$ cat config.mk
export PLATFORM = ihp-sg13g2
export DESIGN_NAME = edit_key_controller
export DESIGN_NICKNAME = d
export VERILOG_FILES = /design/src/rtl/clock_ui_pkg.sv /design/src/rtl/key_debounce.sv /design/src/rtl/edit_key_controller.sv
export SDC_FILE = /design/constraint.sdc
export NUM_CORES = 1
export LEC_CHECK = 0
export BUFFER_PORTS_ARGS = -buffer_cell sg13g2_buf_4
export CORE_ASPECT_RATIO = 0.6
export CORE_MARGIN = 20
export CORE_UTILIZATION = 40
export DETAILED_ROUTE_END_ITERATION = 8
export HOLD_SLACK_MARGIN = 0.02
export PLACE_DENSITY = 0.57
export SETUP_SLACK_MARGIN = 0.1
export SLEW_MARGIN = 30
export SYNTH_ARGS = -nofsm -noshare
export SYNTH_HDL_FRONTEND = slang
export SYNTH_SLANG_ARGS = --single-unit
export TNS_END_PERCENT = 5
$ cat constraint.sdc
create_clock -name clk -period 3.45 [get_ports clk]
set_input_delay 0.69 -clock clk [delete_from_list [all_inputs] [get_ports clk]]
set_output_delay 0.69 -clock clk [all_outputs]
set_load 0.01 [all_outputs]
$ cat src/rtl/clock_ui_pkg.sv
//==============================================================================
// Module   : clock_ui_pkg
// Purpose  : Shared types and constants for the clock's edit user interface.
//            Holds the RUN/EDIT state encoding, the digit-position codes
//            driven on edit_pos, and the auto-repeat timing constants.
// Ports    : none (package)
// Revision : 1.0 - initial release
//==============================================================================
`default_nettype none

package clock_ui_pkg;

   // Top-level UI mode
   typedef enum logic {
      RUN  = 1'b0,
      EDIT = 1'b1
   } ui_state_t;

   // Digit positions on edit_pos, left to right on the display
   localparam logic [2:0] POS_H10 = 3'd0;
   localparam logic [2:0] POS_H1  = 3'd1;
   localparam logic [2:0] POS_M10 = 3'd2;
   localparam logic [2:0] POS_M1  = 3'd3;
   localparam logic [2:0] POS_S10 = 3'd4;
   localparam logic [2:0] POS_S1  = 3'd5;

   // Auto-repeat timing (0.5 s initial delay, 0.1 s rate at 50 MHz)
   localparam int REPEAT_DELAY  = 25_000_000;
   localparam int REPEAT_PERIOD = 5_000_000;

endpackage

`default_nettype wire

$ cat src/rtl/key_debounce.sv
//==============================================================================
// Module   : key_debounce
// Purpose  : One panel button: 2-FF synchronizer, stability counter,
//            debounced level and a one-cycle press pulse on the debounced
//            released->pressed transition.
// Ports    : clk     - system clock
//            reset   - asynchronous, active-low
//            btn_n   - raw button, active-low, asynchronous to clk
//            level   - debounced level (1 = released)
//            press   - one-cycle pulse when the debounced level falls
// Params   : DEBOUNCE_CYCLES - consecutive equal samples needed to accept
// Revision : 1.0 - initial release
//==============================================================================
`default_nettype none

module key_debounce #(
   parameter int DEBOUNCE_CYCLES = 1_000_000
) (
   input  logic clk,
   input  logic reset,
   input  logic btn_n,
   output logic level,
   output logic press
);

   localparam int                CNT_W    = $clog2(DEBOUNCE_CYCLES + 1);
   localparam logic [CNT_W-1:0]  CNT_LAST = CNT_W'(DEBOUNCE_CYCLES - 1);
   localparam logic [CNT_W-1:0]  CNT_ONE  = CNT_W'(1);

   logic             sync_q1;
   logic             sync_q2;
   logic             armed;
   logic [CNT_W-1:0] cnt;

   // The synchronizer resets to "pressed" so that a released sample can only
   // come from the real pin. The press pulse is armed only after such a
   // sample, which keeps a button held across reset from firing until it has
   // been let go and pressed again.
   always_ff @(posedge clk or negedge reset) begin
      if (!reset) begin
         sync_q1 <= 1'b0;
         sync_q2 <= 1'b0;
         armed   <= 1'b0;
         cnt     <= '0;
         level   <= 1'b1;
         press   <= 1'b0;
      end else begin
         sync_q1 <= btn_n;
         sync_q2 <= sync_q1;
         armed   <= armed | sync_q2;
         press   <= 1'b0;
         if (sync_q2 == level) begin
            cnt <= '0;
         end else if (cnt == CNT_LAST) begin
            cnt   <= '0;
            level <= sync_q2;
            press <= armed & ~sync_q2;
         end else begin
            cnt <= cnt + CNT_ONE;
         end
      end
   end

endmodule

`default_nettype wire

$ cat src/rtl/edit_key_controller.sv
//==============================================================================
// Module   : edit_key_controller
// Purpose  : Front end of the clock's edit interface. Debounces the four
//            panel buttons, runs the RUN/EDIT mode machine, tracks the
//            selected digit and display screen, and issues one-cycle
//            increment/decrement strobes for the time counters.
// Ports    : clk         - system clock
//            reset       - asynchronous, active-low
//            btn_mode_n  - raw MODE button, active-low
//            btn_next_n  - raw NEXT button, active-low
//            btn_plus_n  - raw PLUS button, active-low
//            btn_minus_n - raw MINUS button, active-low
//            edit_mode   - 1 while in EDIT
//            edit_pos    - selected digit (0 = H tens ... 5 = S ones)
//            screen      - active display screen, 0..NUM_SCREENS-1
//            key_plus    - one-cycle increment strobe
//            key_minus   - one-cycle decrement strobe
//            blink       - flash enable for the selected digit
// Macro    : EDIT_AUTOREPEAT_EN - when defined, a held PLUS/MINUS in EDIT
//            repeats its strobe after REPEAT_DELAY, then every REPEAT_PERIOD.
// Revision : 1.0 - initial release
//==============================================================================
`default_nettype none

module edit_key_controller
   import clock_ui_pkg::*;
#(
   parameter int DEBOUNCE_CYCLES = 1_000_000,
   parameter int TIMEOUT_CYCLES  = 500_000_000,
   parameter int BLINK_CYCLES    = 12_500_000,
   parameter int NUM_SCREENS     = 3
) (
   input  logic       clk,
   input  logic       reset,
   input  logic       btn_mode_n,
   input  logic       btn_next_n,
   input  logic       btn_plus_n,
   input  logic       btn_minus_n,
   output logic       edit_mode,
   output logic [2:0] edit_pos,
   output logic [1:0] screen,
   output logic       key_plus,
   output logic       key_minus,
   output logic       blink
);

   localparam int KEY_MODE  = 0;
   localparam int KEY_NEXT  = 1;
   localparam int KEY_PLUS  = 2;
   localparam int KEY_MINUS = 3;

   localparam int                 IDLE_W     = $clog2(TIMEOUT_CYCLES + 1);
   localparam logic [IDLE_W-1:0]  IDLE_LAST  = IDLE_W'(TIMEOUT_CYCLES - 1);
   localparam logic [IDLE_W-1:0]  IDLE_ONE   = IDLE_W'(1);
   localparam int                 BLINK_W    = $clog2(BLINK_CYCLES + 1);
   localparam logic [BLINK_W-1:0] BLINK_LAST = BLINK_W'(BLINK_CYCLES - 1);
   localparam logic [BLINK_W-1:0] BLINK_ONE  = BLINK_W'(1);
   localparam logic [1:0]         SCR_LAST   = 2'(NUM_SCREENS - 1);

   logic [3:0]         btn_raw;
   logic [3:0]         level;
   logic [3:0]         press;
   logic               rpt_plus;
   logic               rpt_minus;
   logic               strobe_plus;
   logic               strobe_minus;
   logic               any_event;
   logic               unused_levels;
   ui_state_t          state;
   logic [IDLE_W-1:0]  idle_cnt;
   logic [BLINK_W-1:0] blink_cnt;

   assign btn_raw = {btn_minus_n, btn_plus_n, btn_next_n, btn_mode_n};

   for (genvar i = 0; i < 4; i++) begin : g_debounce
      key_debounce #(
         .DEBOUNCE_CYCLES (DEBOUNCE_CYCLES)
      ) u_key_debounce (
         .clk   (clk),
         .reset (reset),
         .btn_n (btn_raw[i]),
         .level (level[i]),
         .press (press[i])
      );
   end

   // Only the auto-repeat logic looks at levels; the FSM works on presses.
   assign unused_levels = ^level;

`ifdef EDIT_AUTOREPEAT_EN
   localparam int               RPT_W           = $clog2(REPEAT_DELAY + 1);
   localparam logic [RPT_W-1:0] RPT_DELAY_LAST  = RPT_W'(REPEAT_DELAY - 1);
   localparam logic [RPT_W-1:0] RPT_PERIOD_LAST = RPT_W'(REPEAT_PERIOD - 1);
   localparam logic [RPT_W-1:0] RPT_ONE         = RPT_W'(1);

   logic [RPT_W-1:0] rpt_cnt;
   logic             rpt_active;
   logic             held_plus;
   logic             held_minus;
   logic             rpt_hold;
   logic             rpt_fire;

   // Repeat only while exactly one of PLUS/MINUS is held, since holding both
   // would never have produced a strobe in the first place.
   assign held_plus  = ~level[KEY_PLUS] &  level[KEY_MINUS];
   assign held_minus =  level[KEY_PLUS] & ~level[KEY_MINUS];
   assign rpt_hold   = (state == EDIT) & (held_plus | held_minus);
   assign rpt_fire   = rpt_hold & (rpt_active ? (rpt_cnt == RPT_PERIOD_LAST)
                                              : (rpt_cnt == RPT_DELAY_LAST));

   always_ff @(posedge clk or negedge reset) begin
      if (!reset) begin
         rpt_cnt    <= '0;
         rpt_active <= 1'b0;
      end else if (!rpt_hold) begin
         rpt_cnt    <= '0;
         rpt_active <= 1'b0;
      end else if (rpt_fire) begin
         rpt_cnt    <= '0;
         rpt_active <= 1'b1;
      end else begin
         rpt_cnt <= rpt_cnt + RPT_ONE;
      end
   end

   assign rpt_plus  = rpt_fire & held_plus;
   assign rpt_minus = rpt_fire & held_minus;
`else
   assign rpt_plus  = 1'b0;
   assign rpt_minus = 1'b0;
`endif

   // Simultaneous PLUS and MINUS cancel each other out.
   assign strobe_plus  = (press[KEY_PLUS]  & ~press[KEY_MINUS]) | rpt_plus;
   assign strobe_minus = (press[KEY_MINUS] & ~press[KEY_PLUS])  | rpt_minus;
   assign any_event    = (|press) | rpt_plus | rpt_minus;

   always_ff @(posedge clk or negedge reset) begin
      if (!reset) begin
         state     <= RUN;
         edit_mode <= 1'b0;
         edit_pos  <= POS_S1;
         screen    <= 2'd0;
         key_plus  <= 1'b0;
         key_minus <= 1'b0;
         blink     <= 1'b0;
         idle_cnt  <= '0;
         blink_cnt <= '0;
      end else begin
         key_plus  <= 1'b0;
         key_minus <= 1'b0;
         case (state)
            RUN: begin
               blink     <= 1'b0;
               blink_cnt <= '0;
               idle_cnt  <= '0;
               if (press[KEY_MODE]) begin
                  state     <= EDIT;
                  edit_mode <= 1'b1;
                  edit_pos  <= POS_S1;
                  blink     <= 1'b1;
               end else if (press[KEY_NEXT]) begin
                  screen <= (screen == SCR_LAST) ? 2'd0 : screen + 2'd1;
               end
            end

            EDIT: begin
               if (blink_cnt == BLINK_LAST) begin
                  blink     <= ~blink;
                  blink_cnt <= '0;
               end else begin
                  blink_cnt <= blink_cnt + BLINK_ONE;
               end

               if (press[KEY_MODE]) begin
                  state     <= RUN;
                  edit_mode <= 1'b0;
                  blink     <= 1'b0;
                  blink_cnt <= '0;
                  idle_cnt  <= '0;
               end else if (any_event) begin
                  // Any activity, including a discarded PLUS+MINUS pair,
                  // counts as the user still being at the panel.
                  idle_cnt <= '0;
                  if (press[KEY_NEXT]) begin
                     edit_pos <= (edit_pos == POS_H10) ? POS_S1 : edit_pos - 3'd1;
                  end else begin
                     key_plus  <= strobe_plus;
                     key_minus <= strobe_minus;
                  end
               end else if (idle_cnt == IDLE_LAST) begin
                  state     <= RUN;
                  edit_mode <= 1'b0;
                  blink     <= 1'b0;
                  blink_cnt <= '0;
                  idle_cnt  <= '0;
               end else begin
                  idle_cnt <= idle_cnt + IDLE_ONE;
               end
            end

            default: begin
               state     <= RUN;
               edit_mode <= 1'b0;
            end
         endcase
      end
   end

endmodule

`default_nettype wire

==> reports/results.ini, run 1 <==
[detailed_routing]
metal4_length_um = 94
wl_um = 20200
wl_per_cell_um = 24.3
vias = 5225
drtIter0Drc = 248
drt_drc_violations_left = 0
metal3_length_um = 9630
drt_first_pass_iters = 4
antenna_left = 0
wl_metal2_um = 10500
route.detailed.vias_per_inst = 6.28

[synth]
mappedNetlistArea_um2 = 14000
synth_common_cells = 163 x dfrbpq_1, 136 x nor2_1, 79 x xor2_1
yosysMostFrequentCell = dfrbpq_1
synth-seq-cells = 163
ys.flop_type = dfrbpq_1
ys_seq_area_frac = 0.569
synth_comb_area_leader = simple AND/OR/NAND/NOR gates
netlist.area_leader.share = 0.569
ys_types = 29
synth-xor-area-share = 0.134
synth_compound_area_frac = 0.0129
ys_warn_count = 1
synthMuxAreaShare = 0.00259
syn_nets = 769
ys_top_cells_by_area = dfrbpq_1 57%, xor2_1 8.2%, nor2_1 7.0%
synth.avg_cell_area_um2 = 18.4
syn_inst = 763
synth-simple-area-share = 0.243
synth_top_cell_by_area = dfrbpq_1

[layout]
antenna_cells = 0
final_cells = 832
drive_above_1_share = 0.0877
nFillCells = 1890
num-nets-final = 837
area_growth_pct = 12.0
finalCoreUtilization = 0.465

[pwr]
vdd.ir_drop.worst_v = 0.00677
p_per_area_nw_per_um2 = 294
leakage_nw = 1220

[floorplan]
tap_cells = 0
die_x_um = 282
start_util = 0.415
dieArea_um2 = 52100
core_um2 = 33800
rows = 37
die_height_um = 185
ioPinCount = 15

[critical_path]
arrival_ns = 2.41
cp-end-kind = register
crit_type = register to register
start_kind = register
required_ns = 3.69
worstPathMaxFanout = 8

[outcome]
failed_checks = fanout limit
outcome = finished with violations

[clock_network]
cts.repair_timing.setup_buffer_count = 0
hold_buffers = 0
clock_latency_ns = 0.37
cts-buffers-inserted = 49
cts_tree = done
ctsResizeCount = 0
clock-sinks = 163
clk_pin_slew_worst_paths_ns = 0.03
htree_levels = 5
clock_path_buffers = 3
cts_root_buf = buf_8

[sta]
fin_crit_sh = 0.627
worst_slack_ns = 1.29
fin_hold_ws_ns = 0.191
period_minus_slack_ns = 2.16
timing.fmax_mhz = 462
final_max_slew_viol_count = 0
hold_viol = 0
slew_headroom = 0.778
rsz0062_at_grt = false
skew_ns = 0.00609
drv_fanout = 1
finalSetupViolCount = 0
max_slew.worst_pin.slew_ns = 0.556
setup-tns-final_ns = 0

[global_route]
grt_pass1_wl_um = 33300
grt_max_degree = 17
antenna_found_initial = 0
grt_overflow = 0
track_usage = 0.0529
first_global_vias = 5461

[place]
place_inst = 780
dp_slack_ns = 1.32
routabilityCongestion = 0.478
dpl.hpwl_um = 14500
io_buffers = 14

[worst_hold_path]
min_path_type = register to register

[job]
cap_violations = 0

## critical path, cell delays in order (launching register included)
cell and delay (ns):
dfrbpq_1 0.22, nand4_1 0.48, nor3_2 0.26, nand4_1 0.25, o21ai_1 0.33, buf_1 0.21, buf_1 0.19, nor3_1 0.09
## sequential cells by signal, summed over array words and instances (netlist names), 2 cells and up
name,cells
g_debounce.u_key_debounce.sync_q1,4
g_debounce.u_key_debounce.sync_q2,4
g_debounce.u_key_debounce.armed,4
g_debounce.u_key_debounce.cnt,80
g_debounce.u_key_debounce.level,4
blink_cnt,24
g_debounce.u_key_debounce.press,4
idle_cnt,29
edit_pos,3
screen,2
## per-stage QoR
step / power [W] / area [um^2]
after floorplan: 0.00261 / 14000
after global placement: 0.00265 / 14200
after detailed placement: 0.00265 / 14200
after CTS: 0.00465 / 15700
after global routing: 0.00474 / 15700
final: 0.00462 / 15700
## per-layer routing
layer   vias to the layer above  share of wire  GRT usage
Metal5                        -              0          0
Metal4                        0         0.0047          0
Metal3                       31           0.48     0.0895
Metal2                     2382           0.52      0.126
Metal1                     2812              -          -
## path summary, 6_finish.rpt
kind	start	endpoint	slack (ns)	cells past startpoint
max in group asynchronous	reset	key_plus	2.11	5
worst max register to register	idle_cnt[0]	blink_cnt[18]	1.29	7
worst min-delay path	g_debounce[3].u_key_debounce.sync_q1	g_debounce[3].u_key_debounce.sync_q2	0.19	0
min in group asynchronous	reset	g_debounce[0].u_key_debounce.cnt[0]	0.53	1
worst max-delay path	idle_cnt[0]	blink_cnt[18]	1.29	7
worst min register to register	g_debounce[3].u_key_debounce.sync_q1	g_debounce[3].u_key_debounce.sync_q2	0.19	0
## report_power, final
group / internal (W) / switching [W]
Clock: 0.00138 / 0.000616
Sequential: 0.00257 / 0.0000103
Combinational: 0.0000150 / 0.0000380
Total: 0.00396 / 0.000665
## logic make-up (layout without fill, tap and decap cells)
logic type,Yosys count,after routing
and+or+nand+nor,376,376
DFF,163,163
xor gates and xnor gates,129,129
buffers and inverters,73,142
AOI/OAI and AO/OA,20,20
muxes,2,2
## cell usage in the layout (no fill, tap or decap)
cell type	instances
nand2_1	42
nand4_1	42
nor4_2	5
nor2b_1	3
buf_16	16
nor4_1	24
and3_1	4
nand2b_1	12
o21ai_1	14
nor2_1	136
nand3b_1	3
or4_1	2
nor3_2	4
or3_1	4
inv_1	37
xnor2_1	50
buf_4	14
dfrbpq_1	163
xor2_1	79
nor3_1	21
or2_1	6
and4_1	11
a21oi_1	6
nand3_1	44
mux2_1	2
buf_8	33
nand2_2	1
and2_1	12
buf_1	42
## final cells by class
class	count	area [um^2]	area share
Clock buffer	49	1500	0.0958
Clock inverter	3	16.3	0.00104
Inverter	34	185	0.0118
Multi-Input combinational cell	527	5500	0.350
Sequential cell	163	7990	0.509
Timing Repair Buffer	56	508	0.0324
No activity file was read; power rests on OpenSTA's default activity.
==> run 2, diff against run 1 <==
==> constraint.sdc (replaced) <==
create_clock -name clk -period 2.3 [get_ports clk]
set_input_delay 0.46 -clock clk [delete_from_list [all_inputs] [get_ports clk]]
set_output_delay 0.46 -clock clk [all_outputs]
set_load 0.01 [all_outputs]
==> reports/results.ini, run 2 (synthesis results as in run 1) <==
[outcome]
outcome = finished with violations
failed_checks = fanout limit

[layout]
num-nets-final = 840  ; +0.36%
antenna_cells = 0  ; unchanged
final_cells = 835  ; +0.36%
final_cell_mix = 163 x dfrbpq_1, 136 x nor2_1, 79 x xor2_1, 50 x xnor2_1
largestRegisters = g_debounce.u_key_debounce.cnt x80, idle_cnt x29, blink_cnt x24
final_common_cell = dfrbpq_1
nFillCells = 1918  ; +1.5%
largest_reg_flops = 80  ; unchanged
top_register = g_debounce.u_key_debounce.cnt
drive_above_1_share = 0.0886  ; +0.000882
area_growth_pct = 12.1

[clock_network]
clock-sinks = 163  ; unchanged
cts_root_buf = buf_8
clock_path_buffers = 3  ; unchanged
hold_buffers = 0  ; unchanged
htree_levels = 5  ; unchanged
cts.repair_timing.setup_buffer_count = 0  ; unchanged
clk_pin_slew_worst_paths_ns = 0.03  ; about the same
clock_latency_ns = 0.37  ; about the same
cts-buffers-inserted = 49  ; unchanged
ctsResizeCount = 0  ; unchanged
cts_tree = done

[floorplan]
start_util = 0.415  ; unchanged
tap_cells = 0  ; unchanged
dieArea_um2 = 52100  ; unchanged
die_height_um = 185  ; unchanged
core_um2 = 33800  ; unchanged
die_x_um = 282  ; unchanged
rows = 37  ; unchanged
ioPinCount = 15  ; unchanged

[sta]
slew_headroom = 0.829  ; +0.0509
fin_crit_sh = 0.709  ; +0.0820
fin_hold_ws_ns = 0.182  ; -0.00874 ns
setup-tns-final_ns = 0  ; unchanged
skew_ns = 0.00848  ; +0.00239 ns
timing.fmax_mhz = 613  ; +33%
max_slew.worst_pin.slew_ns = 0.428  ; -0.128 ns
final_max_slew_viol_count = 0  ; unchanged
rsz0062_at_grt = false
hold_viol = 0  ; unchanged
drv_fanout = 1  ; unchanged
period_minus_slack_ns = 1.63  ; -0.532 ns
finalSetupViolCount = 0  ; unchanged

[detailed_routing]
drt_first_pass_iters = 4  ; unchanged
drtIter0Drc = 209  ; -16%
vias = 5248  ; +0.44%
wl_um = 20300  ; +0.42%
drt_drc_violations_left = 0  ; unchanged
wl_per_cell_um = 24.3  ; about the same
route.detailed.vias_per_inst = 6.29  ; about the same
antenna_left = 0  ; unchanged

[job]
cap_violations = 0  ; unchanged

[critical_path]
start_kind = register
reg2reg_slack_ns = 0.67  ; -0.62 ns
crit_type = register to register
worstPathMaxFanout = 8  ; unchanged
arrival_ns = 1.86  ; -0.55 ns
cp-end-kind = register
r2r-end = blink_cnt[21]
startpoint = blink_cnt[0]
crit_path_end = blink_cnt[21]
r2r_start = blink_cnt[0]
worst_r2r_path_depth = 5  ; -2
required_ns = 2.53  ; -1.16 ns

[place]
dpl.hpwl_um = 14700  ; +1.6%
io_buffers = 14  ; unchanged
routabilityCongestion = 0.480  ; +0.42%
place_inst = 783  ; +0.38%

[global_route]
grt_overflow = 0  ; unchanged
antenna_found_initial = 0  ; unchanged
first_global_vias = 5716  ; +4.7%
grt_max_degree = 17  ; unchanged
track_usage = 0.0532  ; +0.000349
grt_pass1_wl_um = 34000  ; +2.2%

[worst_hold_path]
min_path_type = input pin to register

[pwr]
leakage_nw = 1220  ; -0.71%
vdd.ir_drop.worst_v = 0.00589  ; -13%
p_per_area_nw_per_um2 = 441  ; +50%
p_total_w = 0.00693  ; +50%

==> run 2: power breakdown <==
group / switching (W) / internal, W
clock network: 0.000920 / 0.00206
registers: 0.0000155 / 0.00385
logic: 0.0000577 / 0.0000233
==> run 2: final cells by class <==
class	count	area, um^2	area share
Clock inverter	3	16.3	0.00104
Multi-Input combinational cell	527	5500	0.350
Sequential cell	163	7990	0.508
Timing Repair Buffer	59	532	0.0338
Clock buffer	49	1500	0.0957
Inverter	34	185	0.0118
==> run 2: stage by stage <==
step           setup WS, ns  cell area, um^2   util
6_report              0.670            15700  0.466
5_1_grt               0.468            15700  0.466
4_1_cts               0.657            15700  0.466
3_5_place_dp          0.669            14200  0.421
3_3_place_gp          0.708            14200  0.421
2_1_floorplan          1.08            14000      -
==> run 2: worst min path at each step <==
| stage | from | to | slack, ns | cells after the start |
|---|---|---|---|---|
| floorplan | g_debounce[0].u_key_debounce.sync_q1 | g_debounce[0].u_key_debounce.sync_q2 | 0.18 | 0 |
| global placement | g_debounce[1].u_key_debounce.sync_q1 | g_debounce[1].u_key_debounce.sync_q2 | 0.19 | 0 |
| detailed placement | g_debounce[1].u_key_debounce.sync_q1 | g_debounce[1].u_key_debounce.sync_q2 | 0.19 | 0 |
| CTS | btn_mode_n | g_debounce[0].u_key_debounce.sync_q1 | 0.16 | 1 |
| global route | btn_mode_n | g_debounce[0].u_key_debounce.sync_q1 | 0.15 | 1 |
| finish | btn_mode_n | g_debounce[0].u_key_debounce.sync_q1 | 0.18 | 1 |
==> run 2: per-layer routing <==
layer   up-vias  wire (um)  GRT usage  share of wire
Metal3       51       9740     0.0905           0.48
Metal2     2383      10300      0.127           0.51
Metal1     2814          -          -              -
Metal4        0        302          0          0.015
Metal5        -          0          0              0
==> run 2: critical path: stages, from the launching register on <==
cell and delay [ns]:
dfrbpq_1 0.23, nand4_1 0.35, nor4_2 0.46, nand4_1 0.23
xor2_1 0.15, nor3_2 0.09
